$ cat src/rtl/controller_pkg.sv
// rtl/controller_pkg.sv - shared encodings and decode record for the multi-cycle controller
//
// Contents: FSM state encoding, opcode/funct codes, ALU_OP width, decode flag
// record, and funct classification helpers used by the decoder.
package controller_pkg;

  localparam int STATE_W  = 3;
  localparam int ALU_OP_W = 2;

  typedef enum logic [STATE_W-1:0] {
    ST_FETCH     = 3'd0,
    ST_DECODE    = 3'd1,
    ST_EXECUTE   = 3'd2,
    ST_MEM       = 3'd3,
    ST_WRITEBACK = 3'd4
  } state_t;

  // Primary opcodes (instruction bits [31:26]); I-format ALU ops occupy 0x08..0x0F
  localparam logic [5:0] OP_RTYPE = 6'h00;
  localparam logic [5:0] OP_J     = 6'h02;
  localparam logic [5:0] OP_JAL   = 6'h03;
  localparam logic [5:0] OP_BEQ   = 6'h04;
  localparam logic [5:0] OP_BNE   = 6'h05;
  localparam logic [5:0] OP_LW    = 6'h23;
  localparam logic [5:0] OP_SW    = 6'h2B;

  // R-type funct codes (instruction bits [5:0])
  localparam logic [5:0] FN_SLL  = 6'h00;
  localparam logic [5:0] FN_SRL  = 6'h02;
  localparam logic [5:0] FN_SRA  = 6'h03;
  localparam logic [5:0] FN_SLLV = 6'h04;
  localparam logic [5:0] FN_SRLV = 6'h06;
  localparam logic [5:0] FN_SRAV = 6'h07;
  localparam logic [5:0] FN_JR   = 6'h08;
  localparam logic [5:0] FN_ADD  = 6'h20;
  localparam logic [5:0] FN_ADDU = 6'h21;
  localparam logic [5:0] FN_SUB  = 6'h22;
  localparam logic [5:0] FN_SUBU = 6'h23;
  localparam logic [5:0] FN_AND  = 6'h24;
  localparam logic [5:0] FN_OR   = 6'h25;
  localparam logic [5:0] FN_XOR  = 6'h26;
  localparam logic [5:0] FN_NOR  = 6'h27;
  localparam logic [5:0] FN_SLT  = 6'h2A;
  localparam logic [5:0] FN_SLTU = 6'h2B;

  typedef struct packed {
    logic                r_type;
    logic                jr;
    logic                jmp;
    logic                jal;
    logic                branch;
    logic                nbranch;
    logic                lw;
    logic                sw;
    logic                reg_dst;
    logic                alu_src;
    logic                i_format;
    logic                sftmd;
    logic [ALU_OP_W-1:0] alu_op;
  } decode_t;

  function automatic logic is_shift_funct(input logic [5:0] fn);
    return fn inside {FN_SLL, FN_SRL, FN_SRA, FN_SLLV, FN_SRLV, FN_SRAV};
  endfunction

  function automatic logic is_legal_funct(input logic [5:0] fn);
    return is_shift_funct(fn) ||
           (fn inside {FN_JR, FN_ADD, FN_ADDU, FN_SUB, FN_SUBU, FN_AND, FN_OR,
                       FN_XOR, FN_NOR, FN_SLT, FN_SLTU});
  endfunction

endpackage

$ cat src/rtl/controller_decode.sv
// rtl/controller_decode.sv - combinational instruction decoder
//
// Ports:
//   opcode [5:0]  in   latched instruction bits [31:26]
//   funct  [5:0]  in   latched instruction bits [5:0]
//   dec           out  decode flags (all zero for an illegal instruction)
//   legal         out  instruction is supported
module controller_decode
  import controller_pkg::*;
(
  input  logic [5:0] opcode,
  input  logic [5:0] funct,
  output decode_t    dec,
  output logic       legal
);

  logic r_op;
  logic i_op;

  always_comb begin
    r_op  = (opcode == OP_RTYPE) && is_legal_funct(funct);
    i_op  = (opcode[5:3] == 3'b001);
    legal = r_op || i_op ||
            (opcode inside {OP_J, OP_JAL, OP_BEQ, OP_BNE, OP_LW, OP_SW});

    dec = '0;
    if (legal) begin
      dec.r_type   = r_op;
      dec.jr       = r_op && (funct == FN_JR);
      dec.jmp      = (opcode == OP_J);
      dec.jal      = (opcode == OP_JAL);
      dec.branch   = (opcode == OP_BEQ);
      dec.nbranch  = (opcode == OP_BNE);
      dec.lw       = (opcode == OP_LW);
      dec.sw       = (opcode == OP_SW);
      dec.reg_dst  = r_op;
      dec.i_format = i_op;
      dec.alu_src  = i_op || (opcode == OP_LW) || (opcode == OP_SW);
      dec.sftmd    = r_op && is_shift_funct(funct);
      dec.alu_op   = {r_op || i_op, (opcode == OP_BEQ) || (opcode == OP_BNE)};
    end
  end

endmodule

$ cat src/rtl/multi_cycle_controller.sv
// rtl/multi_cycle_controller.sv - multi-cycle FETCH/DECODE/EXECUTE/MEM/WRITEBACK controller
//
// Ports:
//   clock, reset                  in   system clock, synchronous active-high reset
//   opcode, function_opcode [5:0] in   instruction fields, sampled in FETCH
//   instr_valid                   in   instruction present (FETCH only)
//   alu_result_high               in   upper ALU result, sampled in EXECUTE for lw/sw
//   mem_ready                     in   memory/IO access complete (MEM only)
//   state [2:0]                   out  current FSM state code
//   fetch_req, ir_write, pc_write, instr_done          out  sequencing strobes
//   jr, jmp, jal, branch, nbranch, reg_dst, alu_src,
//   i_format, sftmd, alu_op [1:0]                      out  decode of latched instruction
//   reg_write, mem_read, mem_write, io_read, io_write,
//   memorio_to_reg                                     out  state-qualified strobes
//   illegal_instr, bus_error                           out  single-cycle error pulses
module multi_cycle_controller
  import controller_pkg::*;
#(
  parameter int                         ADDR_HIGH_WIDTH = 22,
  parameter logic [ADDR_HIGH_WIDTH-1:0] IO_BASE_HIGH    = '1,
  parameter int                         MEM_TIMEOUT     = 15
) (
  input  logic                       clock,
  input  logic                       reset,
  input  logic [5:0]                 opcode,
  input  logic [5:0]                 function_opcode,
  input  logic                       instr_valid,
  input  logic [ADDR_HIGH_WIDTH-1:0] alu_result_high,
  input  logic                       mem_ready,
  output logic [STATE_W-1:0]         state,
  output logic                       fetch_req,
  output logic                       ir_write,
  output logic                       pc_write,
  output logic                       instr_done,
  output logic                       jr,
  output logic                       jmp,
  output logic                       jal,
  output logic                       branch,
  output logic                       nbranch,
  output logic                       reg_dst,
  output logic                       alu_src,
  output logic                       i_format,
  output logic                       sftmd,
  output logic [ALU_OP_W-1:0]        alu_op,
  output logic                       reg_write,
  output logic                       mem_read,
  output logic                       mem_write,
  output logic                       io_read,
  output logic                       io_write,
  output logic                       memorio_to_reg,
  output logic                       illegal_instr,
  output logic                       bus_error
);

  state_t      state_q, state_d;
  logic [5:0]  op_q, fn_q;
  logic        io_sel_q;
  logic [7:0]  wait_cnt_q;
  // Marks the first cycle after reset; no instruction is accepted then so
  // every strobe stays low for that cycle.
  logic        post_reset_q;

  decode_t     dec;
  logic        legal;
  logic        accept;
  logic        timeout_hit;

  controller_decode u_decode (
    .opcode (op_q),
    .funct  (fn_q),
    .dec    (dec),
    .legal  (legal)
  );

  assign accept = (state_q == ST_FETCH) && instr_valid && !post_reset_q;

  // Fires on the last allowed wait cycle; a mem_ready in that same cycle wins.
  assign timeout_hit = (state_q == ST_MEM) && !mem_ready &&
                       (wait_cnt_q == 8'(MEM_TIMEOUT - 1));

  assign state = state_q;

  always_ff @(posedge clock) begin
    if (reset) begin
      state_q <= ST_FETCH;
    end else begin
      state_q <= state_d;
    end
  end

  always_ff @(posedge clock) begin
    if (reset) begin
      op_q         <= '0;
      fn_q         <= '0;
      io_sel_q     <= 1'b0;
      wait_cnt_q   <= '0;
      post_reset_q <= 1'b1;
    end else begin
      post_reset_q <= 1'b0;
      if (accept) begin
        op_q <= opcode;
        fn_q <= function_opcode;
      end
      if (state_q == ST_EXECUTE && (dec.lw || dec.sw)) begin
        io_sel_q <= (alu_result_high == IO_BASE_HIGH);
      end
      // Clearing in EXECUTE means the counter starts at zero on MEM entry.
      if (state_q == ST_EXECUTE) begin
        wait_cnt_q <= '0;
      end else if (state_q == ST_MEM && !mem_ready) begin
        wait_cnt_q <= wait_cnt_q + 8'd1;
      end
    end
  end

  always_comb begin
    state_d = state_q;
    case (state_q)
      ST_FETCH:     if (accept) state_d = ST_DECODE;
      ST_DECODE:    state_d = legal ? ST_EXECUTE : ST_FETCH;
      ST_EXECUTE: begin
        if (dec.jal)                                          state_d = ST_WRITEBACK;
        else if (dec.branch || dec.nbranch || dec.jmp || dec.jr) state_d = ST_FETCH;
        else if (dec.lw || dec.sw)                            state_d = ST_MEM;
        else                                                  state_d = ST_WRITEBACK;
      end
      ST_MEM: begin
        if (mem_ready)        state_d = dec.lw ? ST_WRITEBACK : ST_FETCH;
        else if (timeout_hit) state_d = ST_FETCH;
      end
      ST_WRITEBACK: state_d = ST_FETCH;
      default:      state_d = ST_FETCH;
    endcase
  end

  always_comb begin
    fetch_req      = (state_q == ST_FETCH);
    ir_write       = 1'b0;
    pc_write       = 1'b0;
    instr_done     = 1'b0;
    jr             = 1'b0;
    jmp            = 1'b0;
    jal            = 1'b0;
    branch         = 1'b0;
    nbranch        = 1'b0;
    reg_dst        = 1'b0;
    alu_src        = 1'b0;
    i_format       = 1'b0;
    sftmd          = 1'b0;
    alu_op         = '0;
    reg_write      = 1'b0;
    mem_read       = 1'b0;
    mem_write      = 1'b0;
    io_read        = 1'b0;
    io_write       = 1'b0;
    memorio_to_reg = 1'b0;
    illegal_instr  = 1'b0;
    bus_error      = 1'b0;

    if (!reset) begin
      ir_write = accept;
      if (state_q != ST_FETCH) begin
        jr       = dec.jr;
        jmp      = dec.jmp;
        jal      = dec.jal;
        branch   = dec.branch;
        nbranch  = dec.nbranch;
        reg_dst  = dec.reg_dst;
        alu_src  = dec.alu_src;
        i_format = dec.i_format;
        sftmd    = dec.sftmd;
        alu_op   = dec.alu_op;
      end
      case (state_q)
        ST_DECODE: begin
          illegal_instr = !legal;
          instr_done    = !legal;
        end
        ST_EXECUTE: begin
          pc_write   = dec.branch || dec.nbranch || dec.jmp || dec.jr || dec.jal;
          instr_done = dec.branch || dec.nbranch || dec.jmp || dec.jr;
        end
        ST_MEM: begin
          mem_read   = dec.lw && !io_sel_q;
          io_read    = dec.lw && io_sel_q;
          mem_write  = dec.sw && !io_sel_q;
          io_write   = dec.sw && io_sel_q;
          bus_error  = timeout_hit;
          instr_done = timeout_hit || (mem_ready && dec.sw);
        end
        ST_WRITEBACK: begin
          reg_write      = (dec.r_type && !dec.jr) || dec.i_format || dec.lw || dec.jal;
          memorio_to_reg = dec.lw;
          instr_done     = 1'b1;
        end
        default: ;
      endcase
    end
  end

endmodule

$ cat config.mk
export PLATFORM = asap7
export DESIGN_NAME = multi_cycle_controller
export DESIGN_NICKNAME = d
export VERILOG_FILES = /design/src/rtl/controller_pkg.sv /design/src/rtl/controller_decode.sv /design/src/rtl/multi_cycle_controller.sv
export SDC_FILE = /design/constraint.sdc
export NUM_CORES = 1
export LEC_CHECK = 0
export ABC_AREA = 1
export ABC_CLOCK_PERIOD_IN_PS = 520
export BUFFER_PORTS_ARGS = -buffer_cell BUFx2_ASAP7_75t_R
export CAP_MARGIN = 30
export CORE_UTILIZATION = 30
export CORNER = BC
export DETAILED_ROUTE_END_ITERATION = 7
export RECOVER_POWER = 25
export SETUP_SLACK_MARGIN = 2.0
export SLEW_MARGIN = 20
export SYNTH_ARGS = -nofsm -noshare
export SYNTH_HDL_FRONTEND = slang
export SYNTH_SLANG_ARGS = --single-unit
$ cat constraint.sdc
# times in ps, capacitances in fF
create_clock -name clock -period 520 [get_ports clock]
set_clock_uncertainty 15 [all_clocks]
set_input_delay 0 -clock clock [delete_from_list [all_inputs] [get_ports clock]]
set_output_delay 0 -clock clock [all_outputs]
set_load 1 [all_outputs]
======== Word level (Yosys, flattened, before mapping) ========
Cells that the tools add are included.
storage, ports and cells
  bits in latches ......................... 0
  memory bits (read-only) ................. 0
  RAM bits ................................ 0
  register bits after elaboration ......... 25
  logic and storage cells ................. 133
  output and inout port bits .............. 26
  memories ................................ 0
cells by class
  shift-type cells ........................ 0
  add/sub/neg operators ................... 1
  eq/ne operators ......................... 31
  mux-type cells .......................... 52
  bitwise gates (word level) .............. 0
  reduce and logical (&&, ||, !) cells .... 43
  multiply operators ...................... 0
  order comparisons ....................... 0
  div/mod/pow operators ................... 0
operators by type and width
  kind                    count
  $eq A6 B6 Y1 const B    12
  $mux W1                 39
  $eq A6 B3 Y1 const B    5
  $eq A6 B2 Y1 const B    4
  $eq A22 B22 Y1 const B  1
  $mux W3                 7
  $logic_or A1 B1 Y1      15
  $logic_and A1 B1 Y1     14
  $mux W14                1
  $logic_not A6 Y1        2
  $pmux W3 S4             1
  $reduce_bool A6 Y1      2
  $reduce_bool A11 Y1     1
  $add A8 B1 Y8 const B   1
  $eq A8 B4 Y1 const B    1
  $eq A3 B1 Y1 const B    2
  $eq A3 B2 Y1 const B    2
  $eq A6 B4 Y1 const B    1
  $mux W2                 3
  $logic_not A1 Y1        5
  $pmux W1 S4             1
  $eq A3 B3 Y1 const B    1
  $logic_not A3 Y1        1
  $ne A3 B3 Y1 const B    1
  other kinds (4)         4

======== Logic depth before layout (Yosys ltp) ========
Gate-level depths: netlist of the first run.
  depth after elaboration ................. 14
  gate-level depth with buffers ........... 8
  gate-level depth less buffers ........... 8

======== Hierarchy ========
A second synthesis of the first run with hierarchy kept.
unflattened totals
  cell total of the unflattened synthesis .. 245
  area, all modules ....................... 26.798 sq um
modules (own cells, without submodules)
  module                  seq. area each (sq um)  area an instance (sq um)  cells an instance  times used
  multi_cycle_controller  7.290                   22.409                    197                1
  controller_decode       0.000                   4.389                     48                 1

======== Worst setup path before layout of the first run ========
Ideal clock, no wire load.
  path kind ............................... reg-to-reg
  from .................................... register state_q[2], in the netlist state[2]
  to ...................................... register wait_cnt_q[2]
  stages on the path, launching flop included .. 8
  arrival ................................. 147.9 ps
  setup time .............................. 15.2 ps
  data required time ...................... 489.8 ps
  setup slack ............................. 341.8 ps
  buffers on the path ..................... 1
  period minus slack after synthesis ...... 178.2 ps
  cell sequence ........................... DFFHQNx1 > INVx4 > OR4x1 > BUFx6f > NOR2x2 > NAND2x2 > NAND2x1 > AND3x2
between the ends
  word-level cells in the longest chain between the ends .. 2
  elaborated cells between the ends (all ways) .. 4
  those cells by class .................... 2 x eq/ne; 2 x reduce/logical
RTL lines
  item                                                                      RTL line                                                      text
  from (decl)                                                               multi_cycle_controller.sv:55                                  state_t state_q, state_d;
  from (signal assigned)                                                    multi_cycle_controller.sv:87                                  state_q <= state_d;
  $eq A3 B2 Y1 (on tied branches)                                           multi_cycle_controller.sv:108, multi_cycle_controller.sv:110
  $reduce_or A2 Y1 (no source line) or $logic_and A1 B1 Y1 (tied branches)  n/a
  to (signal assigned)                                                      multi_cycle_controller.sv:111                                 wait_cnt_q <= wait_cnt_q + 8'd1;
  to (decl)                                                                 multi_cycle_controller.sv:58                                  logic [7:0] wait_cnt_q;
Several ways; a longest one is shown, not always the timed one.
A chain may end at the register's enable or synchronous reset.

======== Worst setup path after layout of the first run ========
  from .................................... register fn_q[3]
  to ...................................... output instr_done
between the ends
  word-level cells in the longest chain between the ends .. 12
  elaborated cells between the ends (all ways) .. 33
  those cells by class .................... 16 x eq/ne; 3 x mux; 14 x reduce/logical
RTL lines
  item                                                       RTL line                                       text
  from (decl)                                                multi_cycle_controller.sv:56                   logic [5:0] op_q, fn_q;
  from (signal assigned)                                     multi_cycle_controller.sv:102                  fn_q <= function_opcode;
  $eq A6 B4 Y1 (tied with other cells)                       controller_pkg.sv:68, controller_decode.sv:29
  $reduce_bool A11 Y1 or $reduce_bool A6 Y1 (tied branches)  controller_pkg.sv:68, controller_pkg.sv:63
  $logic_or A1 B1 Y1                                         controller_pkg.sv:67                           return is_shift_funct(fn) ||
  $logic_and A1 B1 Y1                                        controller_decode.sv:21                        r_op = (opcode == OP_RTYPE) && is_legal_funct(funct);
  $logic_or A1 B1 Y1 (2 in series)                           controller_decode.sv:23                        legal = r_op || i_op ||
  $mux W14                                                   controller_decode.sv:27                        if (legal) begin
  $logic_or A1 B1 Y1 (3 in series)                           multi_cycle_controller.sv:181                  instr_done = dec.branch || dec.nbranch || dec.jmp || dec.jr;
  $pmux W1 S4 *                                              multi_cycle_controller.sv:174                  case (state_q)
  $mux W1 *                                                  multi_cycle_controller.sv:160                  if (!reset) begin
  to (decl)                                                  multi_cycle_controller.sv:34                   output logic instr_done,
Every way passes the cells marked *; elsewhere a longest branch is shown, timed or not.

==> results of run 1 <==
-- final cells by class --
| class | instances | area, µm² | area share, % |
|---|---|---|---|
| multi-input cells | 165 | 16.8 | 46.0 |
| repair buffers | 120 | 8.75 | 24.0 |
| flip-flops and latches | 25 | 7.29 | 20.0 |
| well taps | 68 | 1.98 | 5.44 |
| inverters | 31 | 1.40 | 3.84 |
| clock buffers | 4 | 0.292 | 0.799 |
-- metrics by stage --
stage	power, µW	area [µm²]
after floorplan	206	26.6
after global placement	223	32.2
final	264	36.5
after detailed placement	223	32.2
after global routing	274	36.5
after CTS	267	36.7
-- routing by layer --
metal | track usage (%) | vias up | wire length, µm
M1 | - | 983 | -
M2 | 11.4 | 1149 | 225
M3 | 10.5 | 104 | 273
M7 | 0 | - | 0
M4 | 2.28 | 41 | 49
M6 | 0 | 0 | 0
M5 | 2.30 | 0 | 36
-- what timing repair did --
action	4_1_cts	5_1_grt
hold endpoints to repair	23	0
hold buffers	57	0
gates resized for setup	0	0
-- cell families after synthesis --
group	after synthesis
AOI/OAI and AO/OA	41
DFF	25
and+or+nand+nor	121
xor gates and xnor gates	3
buffers and inverters	40
-- final timing paths --
check / cells after the start / slack [ps] / startpoint / to
min reg2reg: 2 / 34 / wait_cnt_q[3] / wait_cnt_q[3]
min: 6 / 0.6 / mem_ready / wait_cnt_q[7]
max reg2reg: 5 / 305 / state[2] / fn_q[2]
max: 9 / 292 / fn_q[3] / instr_done
-- report_power, final --
group          total [µW]  internal (µW)  leakage [µW]  switching [µW]
Combinational         131           56.0        0.0177            74.9
Sequential            100           87.1       0.00408            13.1
Clock                33.0           10.4      0.000174            22.6
-- critical path: cells and delay by family, from the launching register on --
family	cells	cell delay, ps
flip-flops	1	49
buffers and inverters	3	43
AO/OA/AOI/OAI	1	21
AND/OR/NAND/NOR	5	61
-- registers in the layout (all words and copies together) (netlist names) --
signal,cells
fn_q,6
io_sel_q,1
op_q,6
post_reset_q,1
state,3
wait_cnt_q,8
-- synth_stat cells (all sizes together) --
cell type,instances,share of area [%]
AND2,13,4.3
AND3,16,5.8
AND4,11,4.2
AO21,5,1.6
AOI21,14,6.1
AOI211,1,0.66
BUF,9,3.5
DFFHQN,25,27
INV,31,5.4
NAND2,41,14
NAND3,3,1.8
NOR2,31,11
NOR3,4,2.4
OA21,2,0.77
OA211,12,5.3
OAI21,6,2.6
OAI22,1,0.55
OR4,2,0.77
XOR2,3,1.8
==> results by group, run 1 <==
Floorplan
  • Die area: 130 µm²
  • FP Rows: 34
  • IO Count: 64
  • Die X: around 11 µm
  • Chip Height: about 11 µm
  • Initial Util: 31.0%
  • Core Region: 85.8 µm²

STA
  • FMAX: 4390 MHz
  • Worst slew margin: 62.9%
  • Least-Margin Pin Slew: ~120 ps
  • Tcrit/Tclk final: 43.8%
  • Final WS setup: 292 ps
  • Setup Total Neg Slack: 0 ps
  • RSZ-0062 raised after global routing: no
  • Hold Slack: 0.647 ps
  • Hold Vio Cnt, Final: 0
  • Final min period: 228 ps
  • Final setup vio count: 0
  • Slew Limit Fails: 0

Synthesis
  • Sequential-to-total area share from yosys stat: 27.4%
  • Cells after synthesis: 230
  • Synth unique cells: 27
  • Simple-gate share of the synthesized area: around 44%
  • Cell area after synthesis: 26.6 µm²
  • Xor and xnor area share after synthesis: around 1.8%
  • Area fraction in compound gates after synthesis: 17.7%
  • Avg Synthesized Cell Area: 0.116 µm²
  • Register bit total from synthesis: 25
  • Largest family of logic cells by synthesized area: simple AND/OR/NAND/NOR gates
  • Post-synthesis adder-cell area fraction: 0%
  • Yosys warnings: 1
  • Syn nets: 268

Layout
  • Filler Cell Count: 493
  • Commonest non-fill, non-tap cell in the layout: BUFx2
  • Fraction of layout cells with a size suffix above 1: 46.7%
  • Ant diodes: 0
  • Post-Route Utilization: 42.5%
  • Final nets: 384
  • Leading cell types in the layout, fill and taps excluded: BUFx2, NAND2x1, INVx1
  • Post-route insts no fill: 413
  • Area delta synth->final: 37.2%

Setup path
  • Max stage delay cell, worst path: DFFHQNx1
  • Critical-path cell list: INVx1 > NAND2x1 > NOR3x1 > NOR2x1 > AOI21x1 > INVx1 > NAND3x1 > NAND2x1 > BUFx2
  • Critical path's largest stage delay: approximately 50 ps
  • WP data arrival: between 200 and 250 ps
  • Startpoint types: flip-flop
  • Max Fanout on Critical Path: 5
  • Crit Path Class: reg2out
  • CP Data Required Time: 505 ps
  • CP endpoint kind: primary output

Routing
  • Vias per Instance: 5.51
  • Remaining DRCs: 0
  • First-pass DRT Iterations: 4
  • Final ANT Viol Nets: 0
  • Routed WL: 583 µm
  • DRT iter0 DRCs: 31
  • Via Count: roughly 2300
  • Routed wire per std cell: 1.41 µm

GRT
  • Largest net degree at the start of global routing: 26
  • Global route total overflow: 0
  • GRT Util Overall: about 5.4%
  • Vias in the first global route: 2293
  • First-pass GRT wire length: 952 µm

Placed design
  • Pre-CTS WS: 321 ps
  • IO buf count: 63
  • DP Wirelength: 450 µm
  • GPL Wtd Cong: 0.531
  • Placed cell count: 352

Clocking
  • Root buffer cell: BUFx2
  • Post-CTS setup repair buffer count: 0
  • Reg clk slew, reported paths: between 30 and 40 ps
  • Clock sink total: 25
  • H-tree levels: 1
  • Clock Tree Buf Depth: 2
  • Num CTS Buffers: 3
  • Clock insertion delay at the later pin of the skew report: roughly 37 ps
  • TritonCTS clock tree: built

Worst hold path
  • HP Class: in2reg

Power and ir drop
  • Leak: 0.0220 µW
  • Max IR drop VDD: 2.30 mV
  • PD cells: 7240 nW/µm²

Job
  • Number of max-cap violations: 0

Status
  • Status: finished, final reports clean
Power figures use the tool's default switching activity.
==> run 2: changes to the inputs <==
ABC_AREA = 0   (was 1)
ABC_CLOCK_PERIOD_IN_PS = 240   (was 520)
clock period = 240 ps   (was 520 ps; I/O delays follow)
==> results by group, run 2 <==
STA
  • Worst slew margin: 82.7%
  • Tcrit/Tclk final: 96.4%
  • Final min period: between 200 and 250 ps
  • Least-Margin Pin Slew: around 55 ps
  • Hold Vio Cnt, Final: 0
  • FMAX: 4320 MHz
  • Final setup vio count: 0
  • Setup Total Neg Slack: 0 ps
  • RSZ-0062 raised after global routing: no
  • Slew Limit Fails: 0

Layout
  • Max FFs per register: 8
  • Fraction of layout cells with a size suffix above 1: 58.2%
  • Commonest non-fill, non-tap cell in the layout: BUFx2
  • Top Registers: wait_cnt_q x8, fn_q x6, op_q x6
  • Reg with most FFs: wait_cnt_q
  • Filler Cell Count: 396
  • Area delta synth->final: 48.6%
  • Final nets: 350
  • Ant diodes: 0
  • Leading cell types in the layout, fill and taps excluded: BUFx2, NAND2x1, AND3x1, DFFHQNx1, INVx1

Power and ir drop
  • Leak: 0.0217 µW
  • Total power: 684 µW
  • PD cells: 20300 nW/µm²
  • Max IR drop VDD: 3.43 mV

Floorplan
  • Initial Util: 31.4%
  • Core Region: approximately 72 µm²
  • Chip Height: 10.7 µm
  • IO Count: 64
  • FP Rows: 31
  • Die X: 10.7 µm
  • Die area: between 100 and 150 µm²

Placed design
  • DP Wirelength: 428 µm
  • IO buf count: between 60 and 70
  • GPL Wtd Cong: 0.533

Synthesis
  • Cells after synthesis: 191
  • Async set or reset register ratio after synthesis: 0%
  • Post-synth top area share: between 30% and 40%
  • Avg Synthesized Cell Area: 0.119 µm²
  • Post-synth top cells: DFFHQNx1, NAND2x1, AND3x1
  • Largest cells by area after synthesis: DFFHQNx1, NAND2x1, OA211x2
  • Synth unique cells: 30
  • Syn nets: 229
  • Register bit total from synthesis: 25
  • Largest area contributor in the netlist: DFFHQNx1
  • Yosys warnings: 1
  • Sequential-to-total area share from yosys stat: 32.1%
  • Cell area after synthesis: 22.7 µm²
  • Top FF cell, synth: DFFHQNx1

Routing
  • Remaining DRCs: 0
  • Routed WL: 569 µm
  • Vias per Instance: 5.85
  • DRT iter0 DRCs: slightly above 100
  • Routed wire per std cell: around 1.5 µm
  • First-pass DRT Iterations: 4
  • Via Count: 2182
  • Final ANT Viol Nets: 0

Clocking
  • Num CTS Buffers: 3
  • Clock Tree Buf Depth: 2
  • Root buffer cell: BUFx2
  • H-tree levels: 1
  • Clock insertion delay at the later pin of the skew report: 36 ps
  • Clock sink total: 25
  • Reg clk slew, reported paths: 29 ps
  • TritonCTS clock tree: built

Setup path
  • WP data arrival: 216 ps
  • Max Fanout on Critical Path: 5
  • Crit Path Class: reg2out
  • CP endpoint kind: primary output
  • Startpoint types: flip-flop
  • CP Data Required Time: 225 ps

GRT
  • Largest net degree at the start of global routing: 26
  • Global route total overflow: 0
  • GRT Util Overall: 6.15%
  • Vias in the first global route: 2116
  • First-pass GRT wire length: 922 µm

Status
  • Status: finished, final reports clean

Job
  • Number of max-cap violations: 0

Worst hold path
  • HP Class: in2reg
[run 2: cell types whose count changed after synthesis, moves of 6 or more]
cell     change
AND3x1       +6
INVx1       -11
NAND2x1     -13
AOI21x1     -11
NOR2x1      -15
OR3x1        +7
[run 2: worst max-delay path: stages (launching register included)]
cell	delay, ps
DFFHQNx2	54
INVx1	10
OA211x2	22
OR4x2	37
AND3x2	17
AO221x2	24
BUFx2	14
[run 2: what timing repair did]
item | 4_1_cts | 5_1_grt
gates resized for setup | 3 | 6
hold endpoints to repair | 25 | 0
pin swaps | 0 | 2
hold buffers | 50 | 0
endpoints found under the setup margin | 2 | 4
setup buffers | 7 | 0
[run 2: area by class of cell]
class | count | area [µm²] | share of cell area [%]
clock buffer | 4 | 0.292 | 0.865
inverter | 18 | 0.787 | 2.34
multi-input combinational | 140 | 14.2 | 42.1
sequential | 25 | 7.38 | 21.9
tap | 62 | 1.81 | 5.36
timing repair buffer | 124 | 9.26 | 27.5
[run 2: per-layer routing]
layer / up-vias / global-route usage (%) / wire length [µm]
M1: 922 / - / -
M3: 109 / 11.4 / 252
M6: 0 / 0 / 0
M2: 1130 / 13.8 / 231
M5: 0 / 1.88 / 17
M7: - / 0 / 0
M4: 21 / 3.03 / 68
[run 2: power by group]
group	total, µW	switching, µW	internal, µW
registers	239	35.5	204
clock network	68.8	46.4	22.4
logic	376	182	194
[run 2: logic make-up after synthesis]
kind of cell | synth area share [%]
AND/OR/NAND/NOR | 43.4
AO/OA/AOI/OAI | 16.6
buffers and inverters | 6.43
flip-flops | 32.1
XOR/XNOR | 1.41
[run 2: path summary, 6_finish.rpt]
check                startpoint             to  slack [ps]  cells past startpoint
setup reg to reg        op_q[0]       io_sel_q          23                      7
hold reg to reg   wait_cnt_q[6]  wait_cnt_q[6]          34                      2
hold / removal        opcode[1]        op_q[1]           3                      5
setup / recovery        fn_q[3]     instr_done           9                      6
[run 2: per-stage QoR]
step           hold WS [ps]  instances  cell area (µm²)  setup slack (ps)  utilization [%]
2_1_floorplan         -24.2        191             22.7              33.6                -
3_3_place_gp          -2.68        312             28.8              29.4             39.8
3_5_place_dp          -2.87        312             28.8              28.4             39.8
4_1_cts                1.33        373             33.4              2.98             46.2
5_1_grt                1.07        373             33.7              2.15             46.6
6_report               2.89        373             33.7              8.60             46.6
==> run 3: changes to the inputs <==
ABC_CLOCK_PERIOD_IN_PS = 220   (was 240)
clock period = 220 ps   (was 240 ps; I/O delays follow)
==> results by group, run 3 (synthesis gave the netlist of run 2 again) <==
Status
  • Status: finished, violations left
  • Failing checks: negative setup slack

Layout
  • Ant diodes: 0
  • Top Registers: wait_cnt_q x8, fn_q x6, op_q x6
  • Fraction of layout cells with a size suffix above 1: 59.2%
  • Filler Cell Count: a little under 400
  • Post-Route Utilization: 47.9%
  • Max FFs per register: 8
  • Area delta synth->final: 52.8%
  • Fin area: between 30 and 40 µm²
  • Commonest non-fill, non-tap cell in the layout: BUFx2
  • Leading cell types in the layout, fill and taps excluded: BUFx2, NAND2x1, DFFHQNx1, BUFx3, AND3x1
  • Reg with most FFs: wait_cnt_q
  • Final nets: 358

Power and ir drop
  • Internal power: between 400 and 500 µW
  • Power share of the sequential group: 33.4%
  • Leak: 0.0230 µW
  • Switching portion of total power: a little under two fifths
  • PD cells: about 22000 nW/µm²
  • Max IR drop VDD: 4.28 mV
  • Clock power share: under 10%
  • Total power: 775 µW
  • Net switching power: about 300 µW
  • Combinational share of power: 56.9%

Floorplan
  • Die area: 114 µm²
  • Chip Height: 10.7 µm
  • IO Count: 64
  • Die X: 10.7 µm
  • Core Region: 72.3 µm²
  • Initial Util: 31.4%
  • FP Rows: 31

STA
  • Slew Limit Fails: 0
  • Worst slew margin: 84.4%
  • Final min period: 231 ps
  • RSZ-0062 raised after global routing: yes
  • Setup Total Neg Slack: -23.2 ps
  • Final WS setup: -10.7 ps
  • Final setup vio count: 4
  • Least-Margin Pin Slew: 50.0 ps
  • Tcrit/Tclk final: 105%
  • FMAX: between 4000 and 5000 MHz
  • Hold Vio Cnt, Final: 0

Routing
  • Via Count: 2224
  • Routed WL: between 500 and 600 µm
  • Final ANT Viol Nets: 0
  • DRT iter0 DRCs: 65
  • Routed wire per std cell: 1.52 µm
  • Vias per Instance: 5.84
  • Remaining DRCs: 0
  • First-pass DRT Iterations: 4

Job
  • Number of max-cap violations: 0

GRT
  • Largest net degree at the start of global routing: 26
  • Vias in the first global route: 2191
  • M3 GRT Util: 11.7%
  • Most used routing layer: M2
  • M4 Usage GRT: 3.35%
  • M2 usage in global routing: about 14%
  • First-pass GRT wire length: 922 µm
  • GRT Util Overall: 6.23%
  • Global route total overflow: 0

Placed design
  • GPL Wtd Cong: 0.533
  • DP Wirelength: around 430 µm
  • IO buf count: 63
  • DP Area: 29.1 µm²

Worst hold path
  • HP Class: in2reg
  • WHS Path Cells: 5

Clocking
  • Clock Tree Buf Depth: 2
  • Root buffer cell: BUFx2
  • Clock sink total: 25
  • Reg clk slew, reported paths: 30 ps
  • TritonCTS clock tree: built
  • Num CTS Buffers: 3
  • H-tree levels: 1
  • Clock insertion delay at the later pin of the skew report: around 36 ps

Setup path
  • CP endpoint kind: primary output
  • CP Data Required Time: 205 ps
  • Max Fanout on Critical Path: 4
  • Critical-path cell list: AND4x2 > INVx1 > OR4x2 > AND3x2 > AO221x2 > BUFx3
  • WP data arrival: ~220 ps
  • Max stage delay cell, worst path: DFFHQNx2
  • Crit Path Class: reg2out
  • Worst-case reg-to-reg path depth: 7
  • Critical path's largest stage delay: a little over 50 ps
  • Startpoint types: flip-flop
## run 3: cell count changes in the layout (fill, tap and decap cells not counted), moves of 2 or more
cell,before,now
BUFx2,117,114
AND3x4,0,2
DFFHQNx2,6,4
DFFHQNx1,19,21
BUFx3,10,21
## run 3: per-stage QoR
stage | hold slack, ps | cells | worst slack, ps
after floorplan | -24.2 | 191 | 13.6
after global placement | -2.50 | 315 | 18.2
after detailed placement | -2.29 | 315 | 16.9
after CTS | 1.57 | 379 | -9.59
after global routing | 1.62 | 381 | -16.5
final | 2.27 | 381 | -10.7
## run 3: area by class of cell
class / count / area, µm² / share of cell area (%)
repair buffers: 132 / 10.0 / 28.9
flip-flops and latches: 25 / 7.35 / 21.2
multi-input cells: 140 / 14.4 / 41.6
clock buffers: 4 / 0.292 / 0.841
inverters: 18 / 0.802 / 2.31
well taps: 62 / 1.81 / 5.22
## run 3: power by group through the flow
stage,logic [µW],registers [µW],clock network (µW)
6_report,441,259,75.0
5_1_grt,461,261,80.6
4_1_cts,434,258,76.1
3_5_place_dp,359,267,0
3_3_place_gp,358,266,0
2_1_floorplan,293,260,0
## run 3: layer usage
metal	wire length [µm]	share of wire, %	vias to the layer above
M3	257	44	135
M4	79	14	20
M1	-	-	938
M2	226	39	1131
M7	0	0	-
M5	15	2.6	0
M6	0	0	0
## run 3: worst paths after layout
kind,start,slack [ps],end
setup / recovery,op_q[4],-11,instr_done
hold reg to reg,wait_cnt_q[6],34,wait_cnt_q[6]
setup reg to reg,op_q[0],3,io_sel_q
hold / removal,opcode[1],2,op_q[1]
## run 3: worst max-delay path, delay by kind of cell (launching register included)
family	cells	cell delay [ps]
AOI/OAI and AO/OA	1	25
buffers and inverters	2	20
DFF	1	51
and+or+nand+nor	3	82
## run 3: timing repair
item,in CTS,in global routing
resized for setup,11,5
endpoints found under the hold margin,25,0
setup buffers,11,2
pin swaps,5,4
hold buffers,49,0
endpoints found under the setup margin,7,7
